==> src/rtl/alu_result_buffer.sv <==
// alu_result_buffer
//
// Registered output stage for the 32-bit ALU. Each ALU result and its four
// status flags are captured through a valid/ready handshake into a two-entry
// skid buffer. The writeback consumer sees fully registered outputs, and full
// throughput is kept because the skid entry absorbs the one word that may
// arrive in the cycle the consumer stalls. Sticky status flags and a
// saturating count of accepted words are kept for debug readout.
//
// Ports:
//   clk, rst_n     single clock, asynchronous active-low reset
//   in_valid       ALU word valid this cycle
//   in_ready       buffer can accept (decoded from registered state only)
//   in_result      ALU result, WIDTH bits
//   in_flags       {carry, zero, overflow, sign}
//   out_valid      output word valid (decoded from registered state only)
//   out_ready      consumer accepts the output word
//   out_result     buffered result
//   out_flags      buffered flags, same order as in_flags
//   clr_stats      synchronous clear of sticky_flags and op_count
//   sticky_flags   OR of flags of all words accepted since the last clear
//   op_count       accepted word count, saturating at all-ones

module alu_result_buffer #(
   parameter int WIDTH = 32,
   parameter int CNT_W = 16
) (
   input  logic             clk,
   input  logic             rst_n,
   input  logic             in_valid,
   output logic             in_ready,
   input  logic [WIDTH-1:0] in_result,
   input  logic [3:0]       in_flags,
   output logic             out_valid,
   input  logic             out_ready,
   output logic [WIDTH-1:0] out_result,
   output logic [3:0]       out_flags,
   input  logic             clr_stats,
   output logic [3:0]       sticky_flags,
   output logic [CNT_W-1:0] op_count
);

   typedef enum logic [1:0] {
      EMPTY = 2'b00,
      ONE   = 2'b01,
      FULL  = 2'b10
   } state_t;

   localparam logic [CNT_W-1:0] CNT_ONE = {{(CNT_W-1){1'b0}}, 1'b1};
   localparam logic [CNT_W-1:0] CNT_MAX = {CNT_W{1'b1}};

   state_t           state_q;
   state_t           state_d;
   logic [WIDTH-1:0] main_result;
   logic [3:0]       main_flags;
   logic [WIDTH-1:0] skid_result;
   logic [3:0]       skid_flags;
   logic             acc;
   logic             pop;
   logic             load_main;
   logic             load_skid;
   logic             move_skid;

   // Handshake outputs depend only on the registered state, so neither
   // in_ready nor out_valid has a combinational path from the other side.
   assign in_ready   = (state_q != FULL);
   assign out_valid  = (state_q != EMPTY);
   assign acc        = in_valid & in_ready;
   assign pop        = out_valid & out_ready;
   assign out_result = main_result;
   assign out_flags  = main_flags;

   // Next-state and data-move decode. The main register always holds the
   // oldest word; the skid register only ever holds the word that arrived
   // while the consumer was stalled with main already occupied.
   always_comb begin
      state_d   = state_q;
      load_main = 1'b0;
      load_skid = 1'b0;
      move_skid = 1'b0;
      unique case (state_q)
         EMPTY: begin
            if (acc) begin
               load_main = 1'b1;
               state_d   = ONE;
            end
         end
         ONE: begin
            if (acc && pop) begin
               load_main = 1'b1;
            end else if (acc) begin
               load_skid = 1'b1;
               state_d   = FULL;
            end else if (pop) begin
               state_d   = EMPTY;
            end
         end
         FULL: begin
            if (pop) begin
               move_skid = 1'b1;
               state_d   = ONE;
            end
         end
         default: begin
            state_d = EMPTY;
         end
      endcase
   end

   // State register; reset discards both entries at once.
   always_ff @(posedge clk or negedge rst_n) begin
      if (!rst_n) begin
         state_q <= EMPTY;
      end else begin
         state_q <= state_d;
      end
   end

   // Data registers load only on the decoded events and otherwise hold,
   // which keeps out_* stable while the consumer stalls.
   always_ff @(posedge clk or negedge rst_n) begin
      if (!rst_n) begin
         main_result <= '0;
         main_flags  <= '0;
         skid_result <= '0;
         skid_flags  <= '0;
      end else begin
         if (load_main) begin
            main_result <= in_result;
            main_flags  <= in_flags;
         end else if (move_skid) begin
            main_result <= skid_result;
            main_flags  <= skid_flags;
         end
         if (load_skid) begin
            skid_result <= in_result;
            skid_flags  <= in_flags;
         end
      end
   end

   // Statistics. A clear in the same cycle as an accept restarts the
   // statistics with that word counted rather than losing it.
   always_ff @(posedge clk or negedge rst_n) begin
      if (!rst_n) begin
         sticky_flags <= '0;
         op_count     <= '0;
      end else if (clr_stats) begin
         if (acc) begin
            sticky_flags <= in_flags;
            op_count     <= CNT_ONE;
         end else begin
            sticky_flags <= '0;
            op_count     <= '0;
         end
      end else if (acc) begin
         sticky_flags <= sticky_flags | in_flags;
         if (op_count != CNT_MAX) begin
            op_count <= op_count + CNT_ONE;
         end
      end
   end

endmodule

==> config.mk <==
export PLATFORM = ihp-sg13g2
export DESIGN_NAME = alu_result_buffer
export DESIGN_NICKNAME = d
export VERILOG_FILES = /design/src/rtl/alu_result_buffer.sv
export SDC_FILE = /design/constraint.sdc
export NUM_CORES = 1
export LEC_CHECK = 0
export ABC_AREA = 1
export BUFFER_PORTS_ARGS = -buffer_cell sg13g2_buf_4
export CELL_PAD_IN_SITES_DETAIL_PLACEMENT = 1
export CELL_PAD_IN_SITES_GLOBAL_PLACEMENT = 2
export CORE_AREA = 18 18 148 183
export DETAILED_ROUTE_END_ITERATION = 16
export DIE_AREA = 0 0 166 201
export PLACE_DENSITY_LB_ADDON = 0.1
export REMOVE_ABC_BUFFERS = 1
export SETUP_SLACK_MARGIN = 0.15
export SKIP_LAST_GASP = 1
export SLEW_MARGIN = 5
export SYNTH_ARGS = -nofsm -noshare
export SYNTH_HDL_FRONTEND = slang
export SYNTH_SLANG_ARGS = --single-unit
==> constraint.sdc <==
create_clock -name clk -period 3.1 [get_ports clk]
set_input_delay 0.155 -clock clk [delete_from_list [all_inputs] [get_ports clk]]
set_output_delay 0.155 -clock clk [all_outputs]
set_load 0.1 [all_outputs]
==> ihp-sg13g2_excerpts/config.mk <==
# From ihp-sg13g2/config.mk (excerpt)
# The design's config.mk overrides what is set with ?=.
export DONT_USE_CELLS += \
sg13g2_lgcp_1 \
sg13g2_sighold \
sg13g2_slgcp_1 \
sg13g2_dfrbp_2
export MIN_ROUTING_LAYER    ?= Metal2
export MAX_ROUTING_LAYER    ?= Metal5
==> ihp-sg13g2_excerpts/tech.lef <==
# From ihp-sg13g2/lef/sg13g2_tech.lef (excerpt)
LAYER Metal2
  TYPE ROUTING ;
  DIRECTION VERTICAL ;
  PITCH 0.48 ;
  WIDTH 0.20 ;
END Metal2
LAYER Metal3
  TYPE ROUTING ;
  DIRECTION HORIZONTAL ;
  PITCH 0.42 ;
  WIDTH 0.20 ;
END Metal3
LAYER Metal4
  TYPE ROUTING ;
  DIRECTION VERTICAL ;
  PITCH 0.48 ;
  WIDTH 0.20 ;
END Metal4
LAYER Metal5
  TYPE ROUTING ;
  DIRECTION HORIZONTAL ;
  PITCH 0.42 ;
  WIDTH 0.20 ;
END Metal5
# From ihp-sg13g2/lef/sg13g2_stdcell.lef (excerpt)
SITE CoreSite
  CLASS CORE ;
  SIZE 0.48 BY 3.78 ;
END CoreSite
==> ihp-sg13g2_excerpts/setRC.tcl <==
# From ihp-sg13g2/setRC.tcl (excerpt)
# kohm/um and pF/um, for estimates until the routed wires are extracted.
set_layer_rc -layer Metal2 -resistance 2.53519E-03 -capacitance 1.69121E-04
set_layer_rc -layer Metal3 -resistance 1.54329E-03 -capacitance 1.82832E-04
set_layer_rc -layer Metal4 -resistance 6.31424E-04 -capacitance 1.66454E-04
set_layer_rc -layer Metal5 -resistance 6.84051E-04 -capacitance 8.57431E-05
set_wire_rc -signal -resistance 2.07259E-03 -capacitance 1.73072E-04
set_wire_rc -clock -resistance 2.48603E-03 -capacitance 1.44812E-04
==> ihp-sg13g2_excerpts/cells.lib <==
/* Parts of the Liberty data used for synthesis and timing (excerpt, values as in the source).
   Cells: for some kinds of gate, the type with the most instances after synthesis of run 1. It also
   covers part of the worst setup path after synthesis of run 1. Delay tables are given for some
   arcs of that path, cut to the rows and columns near its slews and loads. Everything else is left
   out. */
/* ihp-sg13g2/lib/sg13g2_stdcell_typ_1p20V_25C.lib */
library (sg13g2_stdcell_typ_1p20V_25C) {
  delay_model : table_lookup;
  capacitive_load_unit (1,pf);
  leakage_power_unit : "1pW";
  time_unit : "1ns";
  voltage_unit : "1V";
  input_threshold_pct_fall : 50;
  input_threshold_pct_rise : 50;
  nom_temperature : 25;
  nom_voltage : 1.2;
  output_threshold_pct_fall : 50;
  output_threshold_pct_rise : 50;
  slew_lower_threshold_pct_fall : 20;
  slew_lower_threshold_pct_rise : 20;
  slew_upper_threshold_pct_fall : 80;
  slew_upper_threshold_pct_rise : 80;
  operating_conditions (sg13g2_stdcell_typ_1p20V_25C) {
    process : 1;
    temperature : 25;
    voltage : 1.2;
  }
  lu_table_template (TIMING_DELAY_7x7ds1) {
    variable_1 : input_net_transition;
    variable_2 : total_output_net_capacitance;
  }
  cell (sg13g2_a21oi_1) {
    area : 9.072;
    cell_leakage_power : 114.477;
    pin (Y) {
      direction : "output";
      function : "!((A1*A2)+B1)";
    }
    pin (A1) {
      direction : "input";
      capacitance : 0.00301392;
    }
    pin (A2) {
      direction : "input";
      capacitance : 0.00304949;
    }
    pin (B1) {
      direction : "input";
      capacitance : 0.00287829;
    }
  }
  cell (sg13g2_buf_4) {
    area : 14.5152;
    pin (X) {
      direction : "output";
      function : "A";
      timing () {
        related_pin : "A";
        timing_sense : positive_unate;
        timing_type : combinational;
        cell_fall (TIMING_DELAY_7x7ds1) {
          index_1 ("0.0186, 0.0966");
          index_2 ("0.001, 0.0936");
          values ( \
            "0.0624446, 0.126646", \
            "0.0998451, 0.165055" \
          );
        }
      }
    }
    pin (A) {
      direction : "input";
      capacitance : 0.00370215;
    }
  }
  cell (sg13g2_dfrbpq_1) {
    area : 48.9888;
    cell_leakage_power : 510.516;
    pin (Q) {
      direction : "output";
      function : "IQ";
      timing () {
        related_pin : "CLK";
        timing_sense : non_unate;
        timing_type : rising_edge;
        cell_rise (TIMING_DELAY_7x7ds1) {
          index_1 ("0.0186, 0.0966, 0.174");
          index_2 ("0.108, 0.18, 0.3");
          values ( \
            "0.456284, 0.655461, 0.98727", \
            "0.494267, 0.693571, 1.02603", \
            "0.519756, 0.718981, 1.05283" \
          );
        }
      }
    }
    pin (CLK) {
      direction : "input";
      capacitance : 0.00276968;
    }
    pin (D) {
      direction : "input";
      capacitance : 0.00141962;
    }
    pin (RESET_B) {
      direction : "input";
      capacitance : 0.00508666;
    }
    ff (IQ,IQN) {
      clear : "RESET_B'";
      clocked_on : "CLK";
      next_state : "D";
    }
  }
  cell (sg13g2_inv_1) {
    area : 5.4432;
    cell_leakage_power : 63.0032;
    pin (Y) {
      direction : "output";
      function : "!(A)";
    }
    pin (A) {
      direction : "input";
      capacitance : 0.00286745;
    }
  }
  cell (sg13g2_nand2_1) {
    area : 7.2576;
    cell_leakage_power : 81.2456;
    pin (Y) {
      direction : "output";
      function : "!(A*B)";
    }
    pin (A) {
      direction : "input";
      capacitance : 0.00288593;
    }
    pin (B) {
      direction : "input";
      capacitance : 0.00297812;
    }
  }
  cell (sg13g2_nand2_2) {
    area : 10.8864;
    pin (Y) {
      direction : "output";
      function : "!(A*B)";
      timing () {
        related_pin : "A";
        timing_sense : negative_unate;
        timing_type : combinational;
        cell_fall (TIMING_DELAY_7x7ds1) {
          index_1 ("0.0186, 0.0966, 0.174, 0.3294, 0.6408");
          index_2 ("0.001, 0.0468");
          values ( \
            "0.027759, 0.128487", \
            "0.0486642, 0.169885", \
            "0.0604594, 0.205843", \
            "0.0763355, 0.262417", \
            "0.099341, 0.346731" \
          );
        }
      }
    }
    pin (A) {
      direction : "input";
      capacitance : 0.00559162;
    }
    pin (B) {
      direction : "input";
      capacitance : 0.00571313;
    }
  }
  cell (sg13g2_nand3_1) {
    area : 9.072;
    pin (Y) {
      direction : "output";
      function : "!(A*B*C)";
      timing () {
        related_pin : "A";
        timing_sense : negative_unate;
        timing_type : combinational;
        cell_fall (TIMING_DELAY_7x7ds1) {
          index_1 ("0.0966, 0.174, 0.3294");
          index_2 ("0.001, 0.0234");
          values ( \
            "0.0694206, 0.217081", \
            "0.0856332, 0.252329", \
            "0.108146, 0.311207" \
          );
        }
      }
    }
    pin (A) {
      direction : "input";
      capacitance : 0.00287977;
    }
    pin (B) {
      direction : "input";
      capacitance : 0.00300949;
    }
    pin (C) {
      direction : "input";
      capacitance : 0.00297917;
    }
  }
  cell (sg13g2_nand4_1) {
    area : 10.8864;
    pin (Y) {
      direction : "output";
      function : "!(A*B*C*D)";
      timing () {
        related_pin : "A";
        timing_sense : negative_unate;
        timing_type : combinational;
        cell_fall (TIMING_DELAY_7x7ds1) {
          index_1 ("0.0966, 0.174, 0.3294");
          index_2 ("0.001, 0.0234");
          values ( \
            "0.0832838, 0.269501", \
            "0.101703, 0.302745", \
            "0.128065, 0.362824" \
          );
        }
      }
    }
    pin (A) {
      direction : "input";
      capacitance : 0.00287103;
    }
    pin (B) {
      direction : "input";
      capacitance : 0.00301034;
    }
    pin (C) {
      direction : "input";
      capacitance : 0.00302907;
    }
    pin (D) {
      direction : "input";
      capacitance : 0.00299934;
    }
  }
  cell (sg13g2_nor3_2) {
    area : 16.3296;
    pin (Y) {
      direction : "output";
      function : "!(A+B+C)";
      timing () {
        related_pin : "C";
        timing_sense : negative_unate;
        timing_type : combinational;
        cell_rise (TIMING_DELAY_7x7ds1) {
          index_1 ("0.0966, 0.174, 0.3294");
          index_2 ("0.001, 0.0468");
          values ( \
            "0.0695274, 0.282839", \
            "0.0837911, 0.313448", \
            "0.103388, 0.372808" \
          );
        }
      }
    }
    pin (A) {
      direction : "input";
      capacitance : 0.00575969;
    }
    pin (B) {
      direction : "input";
      capacitance : 0.0057518;
    }
    pin (C) {
      direction : "input";
      capacitance : 0.00557185;
    }
  }
  cell (sg13g2_o21ai_1) {
    area : 9.072;
    cell_leakage_power : 126.64;
    pin (Y) {
      direction : "output";
      function : "!((A1+A2)*B1)";
    }
    pin (A1) {
      direction : "input";
      capacitance : 0.00337155;
    }
    pin (A2) {
      direction : "input";
      capacitance : 0.0033406;
    }
    pin (B1) {
      direction : "input";
      capacitance : 0.00320963;
    }
  }
}
== Use of the excerpt's cells after synthesis of run 1 ==
Cells by type
  o21ai_1: count 101, total area 916.3 µm²
  dfrbpq_1: count 94, total area 4604.9 µm²
  inv_1: count 88, total area 479.0 µm²
  nand2_1: count 83, total area 602.4 µm²
  a21oi_1: count 35, total area 317.5 µm²
  nand3_1: count 22, total area 199.6 µm²
  nor3_2: count 3, total area 49.0 µm²
  nand2_2: count 3, total area 32.7 µm²
  nand4_1: count 2, total area 21.8 µm²
  buf_4: count 1, total area 14.5 µm²
  other types (9): count 69, total area 575.1 µm²
  total: count 501, total area 7812.7 µm²

== Cell delays on the worst setup path before layout of run 1 ==
OpenSTA, ideal clock, no wires.
Start of the path
  path kind: reg-to-reg
  clock arrival at the launching flip-flop: 0.0000 ns
Arc by arc
  dfrbpq_1: pins CLK -> Q, edges rise -> rise, input slew 0.0000 ns, fanout 5, load capacitance 0.1148 pF, cell delay 0.4660 ns
  nand2_2: pins A -> Y, edges rise -> fall, input slew 0.4696 ns, fanout 3, load capacitance 0.0111 pF, cell delay 0.1336 ns
  nor3_2: pins C -> Y, edges fall -> rise, input slew 0.1083 ns, fanout 4, load capacitance 0.0118 pF, cell delay 0.1227 ns
  nand4_1: pins A -> Y, edges rise -> fall, input slew 0.1210 ns, fanout 3, load capacitance 0.0111 pF, cell delay 0.1748 ns
  nor3_2: pins C -> Y, edges fall -> rise, input slew 0.2084 ns, fanout 4, load capacitance 0.0118 pF, cell delay 0.1446 ns
  nand4_1: pins A -> Y, edges rise -> fall, input slew 0.1347 ns, fanout 4, load capacitance 0.0138 pF, cell delay 0.2030 ns
  nor3_2: pins C -> Y, edges fall -> rise, input slew 0.2357 ns, fanout 3, load capacitance 0.0089 pF, cell delay 0.1340 ns
  nand3_1: pins A -> Y, edges rise -> fall, input slew 0.1219 ns, fanout 1, load capacitance 0.0055 pF, cell delay 0.1056 ns
  nand2_2: pins A -> Y, edges fall -> rise, input slew 0.1254 ns, fanout 7, load capacitance 0.0229 pF, cell delay 0.0900 ns
  nand2_2: pins A -> Y, edges rise -> fall, input slew 0.0740 ns, fanout 5, load capacitance 0.0149 pF, cell delay 0.0776 ns
  buf_4: pins A -> X, edges fall -> fall, input slew 0.0644 ns, fanout 10, load capacitance 0.0284 pF, cell delay 0.1036 ns
  nand2_1: pins A -> Y, edges fall -> rise, input slew 0.0376 ns, fanout 1, load capacitance 0.0029 pF, cell delay 0.0338 ns
  nand2_1: pins A -> Y, edges rise -> fall, input slew 0.0322 ns, fanout 1, load capacitance 0.0014 pF, cell delay 0.0360 ns
At the end point
  arrival time: 1.8254 ns
  required time: 2.9789 ns
  path slack: 1.1535 ns

==> results of run 1 <==
## cell type report
type / instances / area (µm²)
Clock buffer: 17 / 749.3
Clock inverter: 2 / 10.89
Fill cell: 1436 / 10890
Inverter: 88 / 479.0
Multi-Input combinational cell: 292 / 2524
Sequential cell: 94 / 4605
Timing Repair Buffer: 151 / 1807
## sequential cells by signal (all words and copies together) (netlist names)
signal	flops
op_count	16
out_result	32
state_q	2
sticky_flags	4
skid_flags	4
skid_result	32
out_flags	4
## worst min path at each step
stage                               start               to  cells past startpoint
after global placement     skid_result[4]   skid_result[4]                      2
after global routing            out_ready       state_q[1]                      2
final                           out_ready       state_q[1]                      2
after CTS                       out_ready       state_q[1]                      2
after detailed placement  skid_result[14]  skid_result[14]                      2
after floorplan                 clr_stats     op_count[15]                      1
## kinds of logic after synthesis
kind of cell | after synthesis | synth area share, %
and+or+nand+nor | 151 | 15.54
AOI/OAI and AO/OA | 138 | 16.07
buffers and inverters | 115 | 8.755
DFF | 94 | 58.94
muxes | 3 | 0.6967
## power by group
part | switching, W | internal (W)
combinational | 0.000887 | 0.000328
sequential | 0.000125 | 0.00209
clock | 0.000362 | 0.000774
## layout by cell type, fill, tap and decap left out, drive strengths merged
cell type	instances
nand4	2
a21oi	35
nor3	17
nand2	86
o21ai	101
a22oi	2
nor4	1
nand2b	1
nor2	21
mux2	3
inv	90
dfrbpq	94
buf	168
nand3	22
nor2b	1
## through the flow
| stage | util, % | instances |
|---|---|---|
| floorplan | - | 474 |
| global placement | 44.69 | 625 |
| detailed placement | 44.69 | 625 |
| CTS | 48.30 | 644 |
| global route | 48.30 | 644 |
| finish | 48.30 | 644 |
## routing by layer
layer,vias to the layer above,track usage [%]
Metal5,-,0
Metal4,0,0
Metal3,23,11.25
Metal2,1662,18.01
Metal1,1974,-
## critical path, delay by kind of cell (launching register included)
kind,cells,cell delay [ps]
buffers and inverters,2,300
DFF,1,230
and+or+nand+nor,10,1400
==> summary.md, run 1 <==
| Metric | Value |
|---|---|
| Critical path class | `flop to flop` |
| Metal4 wire len | `123 µm` |
| Reg-to-Reg Start | `op_count[0]` |
| Die X | `166 µm` |
| CTS tree | `built` |
| Placed cell areas | `0.009415 mm²` |
| Clock slew at reported path FFs | `about 30 ps` |
| Metal3 Wirelength | `~7500 µm` |
| Post-route clock period utilization | `roughly 67%` |
| Worst EP arrival | `about 2200 ps` |
| Top_reg_cell synth | `dfrbpq_1` |
| Clk_skew | `6.699 ps` |
| Internal reg-to-reg setup slack | `~1000 ps` |
| Ys Warns | `1` |
| Max cap viols | `0` |
| Worst setup path endpoint | `op_count[7]` |
| Latest clock arrival within the worst-skew pair | `300 ps` |
| Hold buffers post-CTS | `0` |
| Fin crit period | `2067 ps` |
| Slowest stage cell, crit path | `nand4_1` |
| Die H | `201 µm` |
| Cells after Synth | `~500` |
| Initial Util | `37.09%` |
| Peak fanout along the critical path | `7` |
| Final Hold Viols | `0` |
| Vias | `3659` |
| CTS Sinks | `94` |
| Die ar. | `0.03337 mm²` |
| Setup ws final | `just over 1000 ps` |
| Leakage | `just under 700 nW` |
| Fmax achieved | `roughly 480 MHz` |
| HPWL Detailed | `12900 µm` |
| Initial antenna violation count | `0` |
| CP endpoint kind | `flop` |
| Post-CTS setup buffer count | `0` |
| Synth area leader | `dfrbpq_1` |
| WHS | `between 20 and 30 ps` |
| 1st-pass router iterations | `4` |
| Worst Path Required | `3280 ps` |
| Largest net degree at the start of global routing | `17` |
| Power Total | `between 0.004 and 0.005 W` |
| # rows | `43` |
| Core area | `0.02107 mm²` |
| Min-Delay Path Class | `input pin to flop` |
| Max IR drop VDD | `4.598 mV` |
| Register area share after synthesis | `58.94%` |
| Final setup TNS | `0 ps` |
| Cell Pwr Density | `449.0 mW/mm²` |
| Register-to-Register Path Depth | `12` |
| Area contributors post-synth | `dfrbpq_1 59%, o21ai_1 12%, nand2_1 7.7%, inv_1 6.1%, a21oi_1 4.1%` |
| First-pass GRT wire length | `26970 µm` |
| Yosys reg bits | `94` |
| Synth unique cells | `19` |
| Total CTS buffers | `17` |
| Post-Route WL | `between 15000 and 20000 µm` |
| Wl on Metal2 | `just over 9000 µm` |
| Rel. slew slack | `slightly below 90%` |
| Nets | `685` |
| Cts repair resizes | `0` |
| Reg2reg end | `op_count[7]` |
| Post-Syn Area | `0.007813 mm²` |
| Mapped Avg Cell Area | `about 16 µm²` |
| Slew @ Worst Pin | `approximately 310 ps` |
| Gr usage total | `7.084%` |
| Most instantiated cells after synthesis | `101 x o21ai_1, 94 x dfrbpq_1, 88 x inv_1, 83 x nand2_1, 35 x a21oi_1` |
| Clk buf depth | `2` |
| Max-fanout violation count | `1` |
| Layout Area Growth over Synthesis | `30.24%` |
| Fraction of layout cells with a size suffix above 1 | `a little under a fifth` |
| Final setup vio count | `0` |
| Wire length per cell | `~26 µm` |
| # DRC | `0` |
| Outcome | `finished with violations` |
| # H-tree levels | `4` |
| CTS Root Cell | `buf_8` |
| IO Count | `99` |
| Via/cell ratio | `5.682` |
| Gr ovfl total | `0` |
| Critical path's largest stage delay | `270 ps` |
| IO buf count | `between 90 and 100` |
| RSZ-0062 raised after global routing | `false` |
| Startpoint Class | `flop` |
| Antenna Nets Post-Route | `0` |
| Uppermost routed layer | `Metal4` |
| Initial drt markers | `108` |
| Num tapcells | `0` |
| GP Congestion | `approximately 0.53` |
| Top cell type's share of synthesized area | `58.94%` |
| Top-count cell post-synth | `o21ai_1` |
| Failing checks | `max-fanout violations` |
| Number of global-route vias before repair | `4131` |
| ANT cells | `0` |
| Pre-CTS setup slack | `about 1100 ps` |
| Slew Viols, Final | `0` |
| Worst Setup SP | `op_count[0]` |
| Final Cell Area | `between 0.01 and 0.015 mm²` |
| Most used cell, CP | `nor3_2` |
| Critical-path cell list | `nand2_2 > nor3_2 > nand4_1 > nor3_2 > nand4_1 > nor3_2 > nand3_1 > nand2_2 > buf_1 > buf_1 > nand3_1 > nand2_1` |
No activity file was read; power rests on OpenSTA's default activity.
==> run 2: changes to the inputs <==
--- a/config.mk
+++ b/config.mk
@@ -5,13 +5,13 @@
 export SDC_FILE = /design/constraint.sdc
 export NUM_CORES = 1
 export LEC_CHECK = 0
-export ABC_AREA = 1
+export ABC_AREA = 0
 export BUFFER_PORTS_ARGS = -buffer_cell sg13g2_buf_4
 export CELL_PAD_IN_SITES_DETAIL_PLACEMENT = 1
 export CELL_PAD_IN_SITES_GLOBAL_PLACEMENT = 2
-export CORE_AREA = 18 18 148 183
+export CORE_AREA = 18 18 146 180
 export DETAILED_ROUTE_END_ITERATION = 16
-export DIE_AREA = 0 0 166 201
+export DIE_AREA = 0 0 164 198
 export PLACE_DENSITY_LB_ADDON = 0.1
 export REMOVE_ABC_BUFFERS = 1
 export SETUP_SLACK_MARGIN = 0.15
==> constraint.sdc (replaced) <==
create_clock -name clk -period 1.95 [get_ports clk]
set_input_delay 0.0975 -clock clk [delete_from_list [all_inputs] [get_ports clk]]
set_output_delay 0.0975 -clock clk [all_outputs]
set_load 0.1 [all_outputs]
==> summary.md, run 2 <==
| Metric | Value |
|---|---|
| Antenna Nets Post-Route | `0 (unchanged)` |
| Post-Route WL | `15320 µm (-8.0%)` |
| CTS tree | `built` |
| Mapped Avg Cell Area | `24.19 µm² (+55%)` |
| Final setup TNS | `0 ps (unchanged)` |
| CTS Sinks | `94 (unchanged)` |
| Die ar. | `0.03247 mm² (-2.7%)` |
| Max cap viols | `0 (unchanged)` |
| Slew @ Worst Pin | `436.9 ps (+131.3 ps)` |
| Ys Warns | `1 (unchanged)` |
| RSZ-0062 raised after global routing | `false` |
| Failing checks | `max-fanout violations` |
| GP Congestion | `0.5014 (-5.6%)` |
| Core area | `0.02027 mm² (-3.8%)` |
| Slowest stage cell, crit path | `nand3_1` |
| Clock slew at reported path FFs | `30 ps (about the same)` |
| HPWL Detailed | `11870 µm (-8.0%)` |
| Crit-path leading delay family | `simple AND/OR/NAND/NOR gates` |
| Critical-path cell list | `and4_1 > nand3_1 > nor4_1 > mux2_1` |
| 1st-pass router iterations | `4 (unchanged)` |
| Wire length per cell | `31.08 µm (+20%)` |
| Leakage | `662.3 nW (-4.7%)` |
| Nets | `534 (-22%)` |
| Synth unique cells | `25 (+6)` |
| Initial drt markers | `102 (-5.6%)` |
| Worst Setup SP | `op_count[3]` |
| Wl on Metal2 | `8626 µm (-4.8%)` |
| Die X | `164 µm (-1.2%)` |
| Cells after Synth | `320 (-36%)` |
| Cell Pwr Density | `723.3 mW/mm² (+61%)` |
| Post-route clock period utilization | `74.00% (+7.3 points)` |
| Final Cell Area | `0.01066 mm² (+4.7%)` |
| Fraction of layout cells with a size suffix above 1 | `25.15% (+6.4 points)` |
| Synth area leader | `dfrbpq_1` |
| Top cell type's share of synthesized area | `59.49% (+0.55 points)` |
| Number of global-route vias before repair | `3325 (-20%)` |
| Fmax achieved | `693.0 MHz (+43%)` |
| Post-Syn Area | `0.007740 mm² (-0.93%)` |
| Worst EP arrival | `1620 ps (-620 ps)` |
| Total CTS buffers | `17 (unchanged)` |
| Startpoint Class | `flop` |
| Critical path's largest stage delay | `400 ps (+130 ps)` |
| # H-tree levels | `4 (unchanged)` |
| Uppermost routed layer | `Metal4` |
| Latest clock arrival within the worst-skew pair | `290 ps (about the same)` |
| Initial Util | `38.18% (+1.1 points)` |
| ANT cells | `0 (unchanged)` |
| Gr ovfl total | `0 (unchanged)` |
| CP endpoint kind | `flop` |
| Slew Viols, Final | `0 (unchanged)` |
| Metal4 wire len | `50 µm (-59%)` |
| IO Count | `99 (unchanged)` |
| # DRC | `0 (unchanged)` |
| Most instantiated cells after synthesis | `115 x mux2_1, 94 x dfrbpq_1, 12 x nor2b_1, 11 x a21oi_1, 11 x nor2_1` |
| Via/cell ratio | `5.884 (+3.6%)` |
| Clk buf depth | `2 (unchanged)` |
| Worst Path Required | `2120 ps (-1160 ps)` |
| Outcome | `finished with violations` |
| Metal3 Wirelength | `6643 µm (-11%)` |
| Power Total | `0.007708 W (+69%)` |
| HP Start | `in_valid` |
| Final Hold Viols | `0 (unchanged)` |
| Largest net degree at the start of global routing | `17 (unchanged)` |
| Die H | `198 µm (-1.5%)` |
| Num tapcells | `0 (unchanged)` |
| Most frequent cells in the layout | `115 x mux2_1, 99 x buf_4, 94 x dfrbpq_1` |
| IO buf count | `98 (unchanged)` |
| Vias | `2901 (-21%)` |
| First-pass GRT wire length | `24030 µm (-11%)` |
| Fin crit period | `1443 ps (-623.9 ps)` |
| Max-fanout violation count | `1 (unchanged)` |
| Reg-to-Reg Start | `op_count[3]` |
| Initial antenna violation count | `0 (unchanged)` |
| # rows | `42 (-2.3%)` |
| Top_reg_cell synth | `dfrbpq_1` |
| Max IR drop VDD | `12.48 mV (+170%)` |
| Layout Area Growth over Synthesis | `37.69%` |
| Register area share after synthesis | `59.49% (+0.55 points)` |
| Placed cell areas | `0.009261 mm² (-1.6%)` |
| Leading cell type in the layout, fill and taps excluded | `mux2_1` |
| Post-CTS setup buffer count | `0 (unchanged)` |
| Final setup vio count | `0 (unchanged)` |
| Peak fanout along the critical path | `8 (+1)` |
| Clk_skew | `4.705 ps (-1.994 ps)` |
| Area contributors post-synth | `dfrbpq_1 59%, mux2_1 27%, nor2b_1 1.4%, a21oi_1 1.3%, buf_4 1.1%` |
| Rel. slew slack | `82.57% (-5.2 points)` |
| Min-Delay Path Class | `input pin to flop` |
| WP buf/inv | `0 (-2)` |
| Yosys reg bits | `94 (unchanged)` |
| WHS | `58.67 ps (+31.08 ps)` |
| CTS Root Cell | `buf_8` |
| Top-count cell post-synth | `mux2_1` |
| Gr usage total | `6.646% (-0.44 points)` |
| Critical path class | `flop to flop` |
[run 2: cell count changes after synthesis, moves of 10 or more]
cell	delta
nand3_1	-16
inv_1	-78
o21ai_1	-98
buf_1	-19
nor2_1	-10
a21oi_1	-24
nor2b_1	+11
nand2_1	-79
mux2_1	+112
[run 2: cell families (layout without fill, tap and decap cells)]
family	Yosys count	count (layout)	share of synthesized area [%]
muxes	115	115	26.96
DFF	94	94	59.49
and+or+nand+nor	64	64	8.064
buffers and inverters	28	201	3.094
AOI/OAI and AO/OA	18	18	2.202
xor gates and xnor gates	1	1	0.1875
[run 2: worst paths after layout]
kind                                   end  slack [ps]  cells past startpoint
min in group asynchronous  sticky_flags[3]         370                      2
hold reg to reg            skid_result[29]         320                      1
setup reg to reg               op_count[9]         510                      4
hold / removal                 op_count[0]          60                      4
setup / recovery               op_count[9]         510                      4
max in group asynchronous   out_result[30]         970                      5
[run 2: power breakdown]
group / switching [W] / internal, W
registers: 0.000230 / 0.00348
logic: 0.00132 / 0.000878
clock network: 0.000569 / 0.00123
total: 0.00212 / 0.00559
[run 2: timing repair]
action                                 4_1_cts  5_1_grt
setup endpoints to repair                    0        0
resized for setup                            0        0
endpoints found under the hold margin       62        2
hold buffers                                38        1
[run 2: layer usage]
metal   global-route usage [%]  vias up
Metal5                       0        -
Metal3                   10.17        9
Metal2                   17.12     1330
Metal1                       -     1562
Metal4                       0        0
[run 2: final cells by class]
type                       instances  area (µm²)
timing repair buffer             172        2342
fill                            1194        9613
clock buffer                      17       749.3
sequential                        94        4605
multi-input combinational        198        2896
inverter                          10       54.43
clock inverter                     2       10.89
[run 2: metrics by stage]
stage / cells / utilization (%) / worst slack, ps
after floorplan: 302 / - / 23.22
after global placement: 435 / 45.69 / 551.2
after detailed placement: 435 / 45.69 / 514.1
after CTS: 492 / 52.50 / 508.2
after global routing: 493 / 52.58 / 387.2
final: 493 / 52.58 / 507.0
[run 2: worst reg2reg max path, delay by kind of cell, from the launching register on]
family	cells	stage delay, ps
flip-flops	1	220
AND/OR/NAND/NOR	3	900
multiplexers	1	210
==> run 3: changes to the inputs <==
--- a/config.mk
+++ b/config.mk
@@ -5,13 +5,13 @@
 export SDC_FILE = /design/constraint.sdc
 export NUM_CORES = 1
 export LEC_CHECK = 0
-export ABC_AREA = 0
+export ABC_AREA = 1
 export BUFFER_PORTS_ARGS = -buffer_cell sg13g2_buf_4
 export CELL_PAD_IN_SITES_DETAIL_PLACEMENT = 1
 export CELL_PAD_IN_SITES_GLOBAL_PLACEMENT = 2
-export CORE_AREA = 18 18 146 180
+export CORE_AREA = 18 18 159 197
 export DETAILED_ROUTE_END_ITERATION = 16
-export DIE_AREA = 0 0 164 198
+export DIE_AREA = 0 0 177 215
 export PLACE_DENSITY_LB_ADDON = 0.1
 export REMOVE_ABC_BUFFERS = 1
 export SETUP_SLACK_MARGIN = 0.15
==> constraint.sdc (replaced) <==
create_clock -name clk -period 1.25 [get_ports clk]
set_input_delay 0.0625 -clock clk [delete_from_list [all_inputs] [get_ports clk]]
set_output_delay 0.0625 -clock clk [all_outputs]
set_load 0.1 [all_outputs]
==> summary.md, run 3 (same netlist as run 1, synthesis figures left out) <==
| Metric | Value |
|---|---|
| Outcome | `finished with violations` |
| Failing checks | `max-fanout violations, negative setup slack` |
| Slew @ Worst Pin | `242.7 ps (-194.2 ps)` |
| Post-Route WL | `18660 µm (+22%)` |
| Die H | `215 µm (+8.6%)` |
| Layout Area Growth over Synthesis | `52.46%` |
| Fin crit period | `1557 ps (+113.8 ps)` |
| CP endpoint kind | `flop` |
| Most frequent cells in the layout | `108 x buf_4, 101 x o21ai_1, 91 x dfrbpq_1` |
| CTS tree | `built` |
| Fill count | `1668 (+40%)` |
| Fraction of layout cells with a size suffix above 1 | `29.40% (+4.3 points)` |
| Vias | `3966 (+37%)` |
| Clk_skew | `3.968 ps (-0.7371 ps)` |
| RSZ-0062 raised after global routing | `true` |
| Number of global-route vias before repair | `4537 (+36%)` |
| Metal3 Wirelength | `7695 µm (+16%)` |
| Clock slew at reported path FFs | `30 ps (about the same)` |
| Rel. slew slack | `90.32% (+7.7 points)` |
| Clk buf depth | `2 (unchanged)` |
| Core area | `0.02499 mm² (+23%)` |
| Die X | `177 µm (+7.9%)` |
| Critical path class | `flop to flop` |
| Wl on Metal2 | `10870 µm (+26%)` |
| GP Congestion | `0.5102 (+1.8%)` |
| Post-route clock period utilization | `124.5% (+51 points)` |
| HPWL Detailed | `14020 µm (+18%)` |
| Leading cell type in the layout, fill and taps excluded | `buf_4` |
| Fmax achieved | `642.4 MHz (-7.3%)` |
| Initial antenna violation count | `0 (unchanged)` |
| # DRC | `0 (unchanged)` |
| # rows | `47 (+12%)` |
| Startpoint Class | `flop` |
| Pre-CTS setup slack | `-215.2 ps (-729.3 ps)` |
| Total CTS buffers | `17 (unchanged)` |
| Worst Hold End | `sticky_flags[0]` |
| Slew Viols, Final | `0 (unchanged)` |
| Worst EP arrival | `1740 ps (+120 ps)` |
| Max IR drop VDD | `7.160 mV (-43%)` |
| Gr ovfl total | `0 (unchanged)` |
| Sequential Area | `0.004610 mm² (+0.12%)` |
| ANT cells | `0 (unchanged)` |
| Largest net degree at the start of global routing | `17 (unchanged)` |
| Cell Int Power | `0.008222 W (+47%)` |
| Setup ws final | `-306.8 ps (-813.8 ps)` |
| Initial Util | `31.27% (-6.9 points)` |
| CTS Sinks | `94 (unchanged)` |
| Reg2reg end | `op_count[8]` |
| Nets | `779 (+46%)` |
| Leakage | `859.7 nW (+30%)` |
| Wire length per cell | `25.28 µm (-19%)` |
| Sw Share | `29.99% (+2.5 points)` |
| Cell Pwr Density | `986.0 mW/mm² (+36%)` |
| Worst Path Required | `1430 ps (-690 ps)` |
| Internal reg-to-reg setup slack | `-310 ps (-810 ps)` |
| IO buf count | `98 (unchanged)` |
| First-pass GRT wire length | `29520 µm (+23%)` |
| Latest clock arrival within the worst-skew pair | `300 ps (about the same)` |
| CTS Root Cell | `buf_8` |
| Switch Pwr | `0.003522 W (+66%)` |
| Final Cell Area | `0.01191 mm² (+12%)` |
| Final Hold Viols | `0 (unchanged)` |
| Register-to-Register Path Depth | `17 (+13)` |
| Clock power frac | `24.2% (+0.9 points)` |
| # H-tree levels | `4 (unchanged)` |
| IO Count | `99 (unchanged)` |
| Metal4 wire len | `92 µm (+84%)` |
| Max cap viols | `0 (unchanged)` |
| Via/cell ratio | `5.374 (-8.7%)` |
| Multi-input gate area | `0.002722 mm² (-6.0%)` |
| Gr usage total | `6.822% (+0.18 points)` |
| Power Total | `0.01174 W (+52%)` |
| Max-fanout violation count | `1 (unchanged)` |
| WHS | `18.63 ps (-40.05 ps)` |
| Final setup vio count | `16 (+16)` |
| Combinational cell fraction of total power | `29.0% (+0.5 points)` |
| Placed cell areas | `0.009839 mm² (+6.2%)` |
| Die ar. | `0.03806 mm² (+17%)` |
| HP Start | `in_flags[0]` |
| Hold Crit Depth | `3 (-1)` |
| Peak fanout along the critical path | `2 (-6)` |
| Initial drt markers | `84 (-18%)` |
| Reg-to-Reg Start | `op_count[1]` |
| Sequential share of power | `46.8% (-1.3 points)` |
| 1st-pass router iterations | `4 (unchanged)` |
| Num tapcells | `0 (unchanged)` |
| Min-Delay Path Class | `input pin to flop` |
| Antenna Nets Post-Route | `0 (unchanged)` |
-- run 3: changes by cell type in the layout (fill, tap and decap cells not counted), sizes merged, moves of 11 or more --
cell	change
buf	+75
nand2	+82
nand3	+16
mux2	-112
nor2b	-11
inv	+78
o21ai	+98
a21oi	+24
-- run 3: how the worst max path moves through the flow --
stage                              end         from
final                      op_count[8]  op_count[1]
after global routing       op_count[8]  op_count[1]
after CTS                 op_count[14]  op_count[1]
after detailed placement  op_count[14]  op_count[2]
after global placement    op_count[13]  op_count[1]
after floorplan           out_flags[0]   state_q[0]
-- run 3: cell type report --
cell class / count / share of cell area (%)
inverters: 88 / 4.158
clock inverters: 2 / 0.09139
clock buffers: 17 / 6.291
flip-flops and latches: 94 / 38.71
repair buffers: 245 / 27.91
multi-input cells: 292 / 22.85
-- run 3: routing by layer --
metal,share of wire [%],GRT usage (%),vias to the layer above
Metal1,-,-,2159
Metal2,58,17.70,1784
Metal3,41,10.43,23
Metal4,0.49,0,0
Metal5,0,0,-
-- run 3: stage by stage --
step | setup TNS (ps) | utilization [%] | std cells
after floorplan | -83080 | - | 474
after global placement | -2705 | 39.38 | 663
after detailed placement | -4261 | 39.38 | 663
after CTS | -3088 | 45.70 | 732
after global routing | -6203 | 47.67 | 738
final | -3492 | 47.67 | 738
-- run 3: timing repair --
action	in CTS	in global routing
hold endpoints to repair	46	0
resized for setup	29	71
hold buffers	37	0
pin swaps	1	5
endpoints found under the setup margin	52	54
gates cloned	0	0
setup buffers	13	6
-- run 3: power groups by stage --
stage,logic [W],clock network (W),registers (W)
2_1_floorplan,0.000658,0,0.00693
3_3_place_gp,0.00312,0,0.00551
3_5_place_dp,0.00314,0,0.00553
4_1_cts,0.00328,0.00289,0.00550
5_1_grt,0.00362,0.00300,0.00556
6_report,0.00341,0.00284,0.00549
-- run 3: worst max-delay path: stages, from the launching register on --
cell	delay, ps
dfrbpq_2	190
nand2_2	70
nor3_2	90
nand4_1	160
buf_1	110
buf_1	60
buf_2	70
buf_2	70
buf_1	60
buf_1	70
buf_1	60
buf_1	60
buf_2	80
nor2_2	80
nor2_2	40
nor3_2	60
nand2_1	70
nand2_1	30
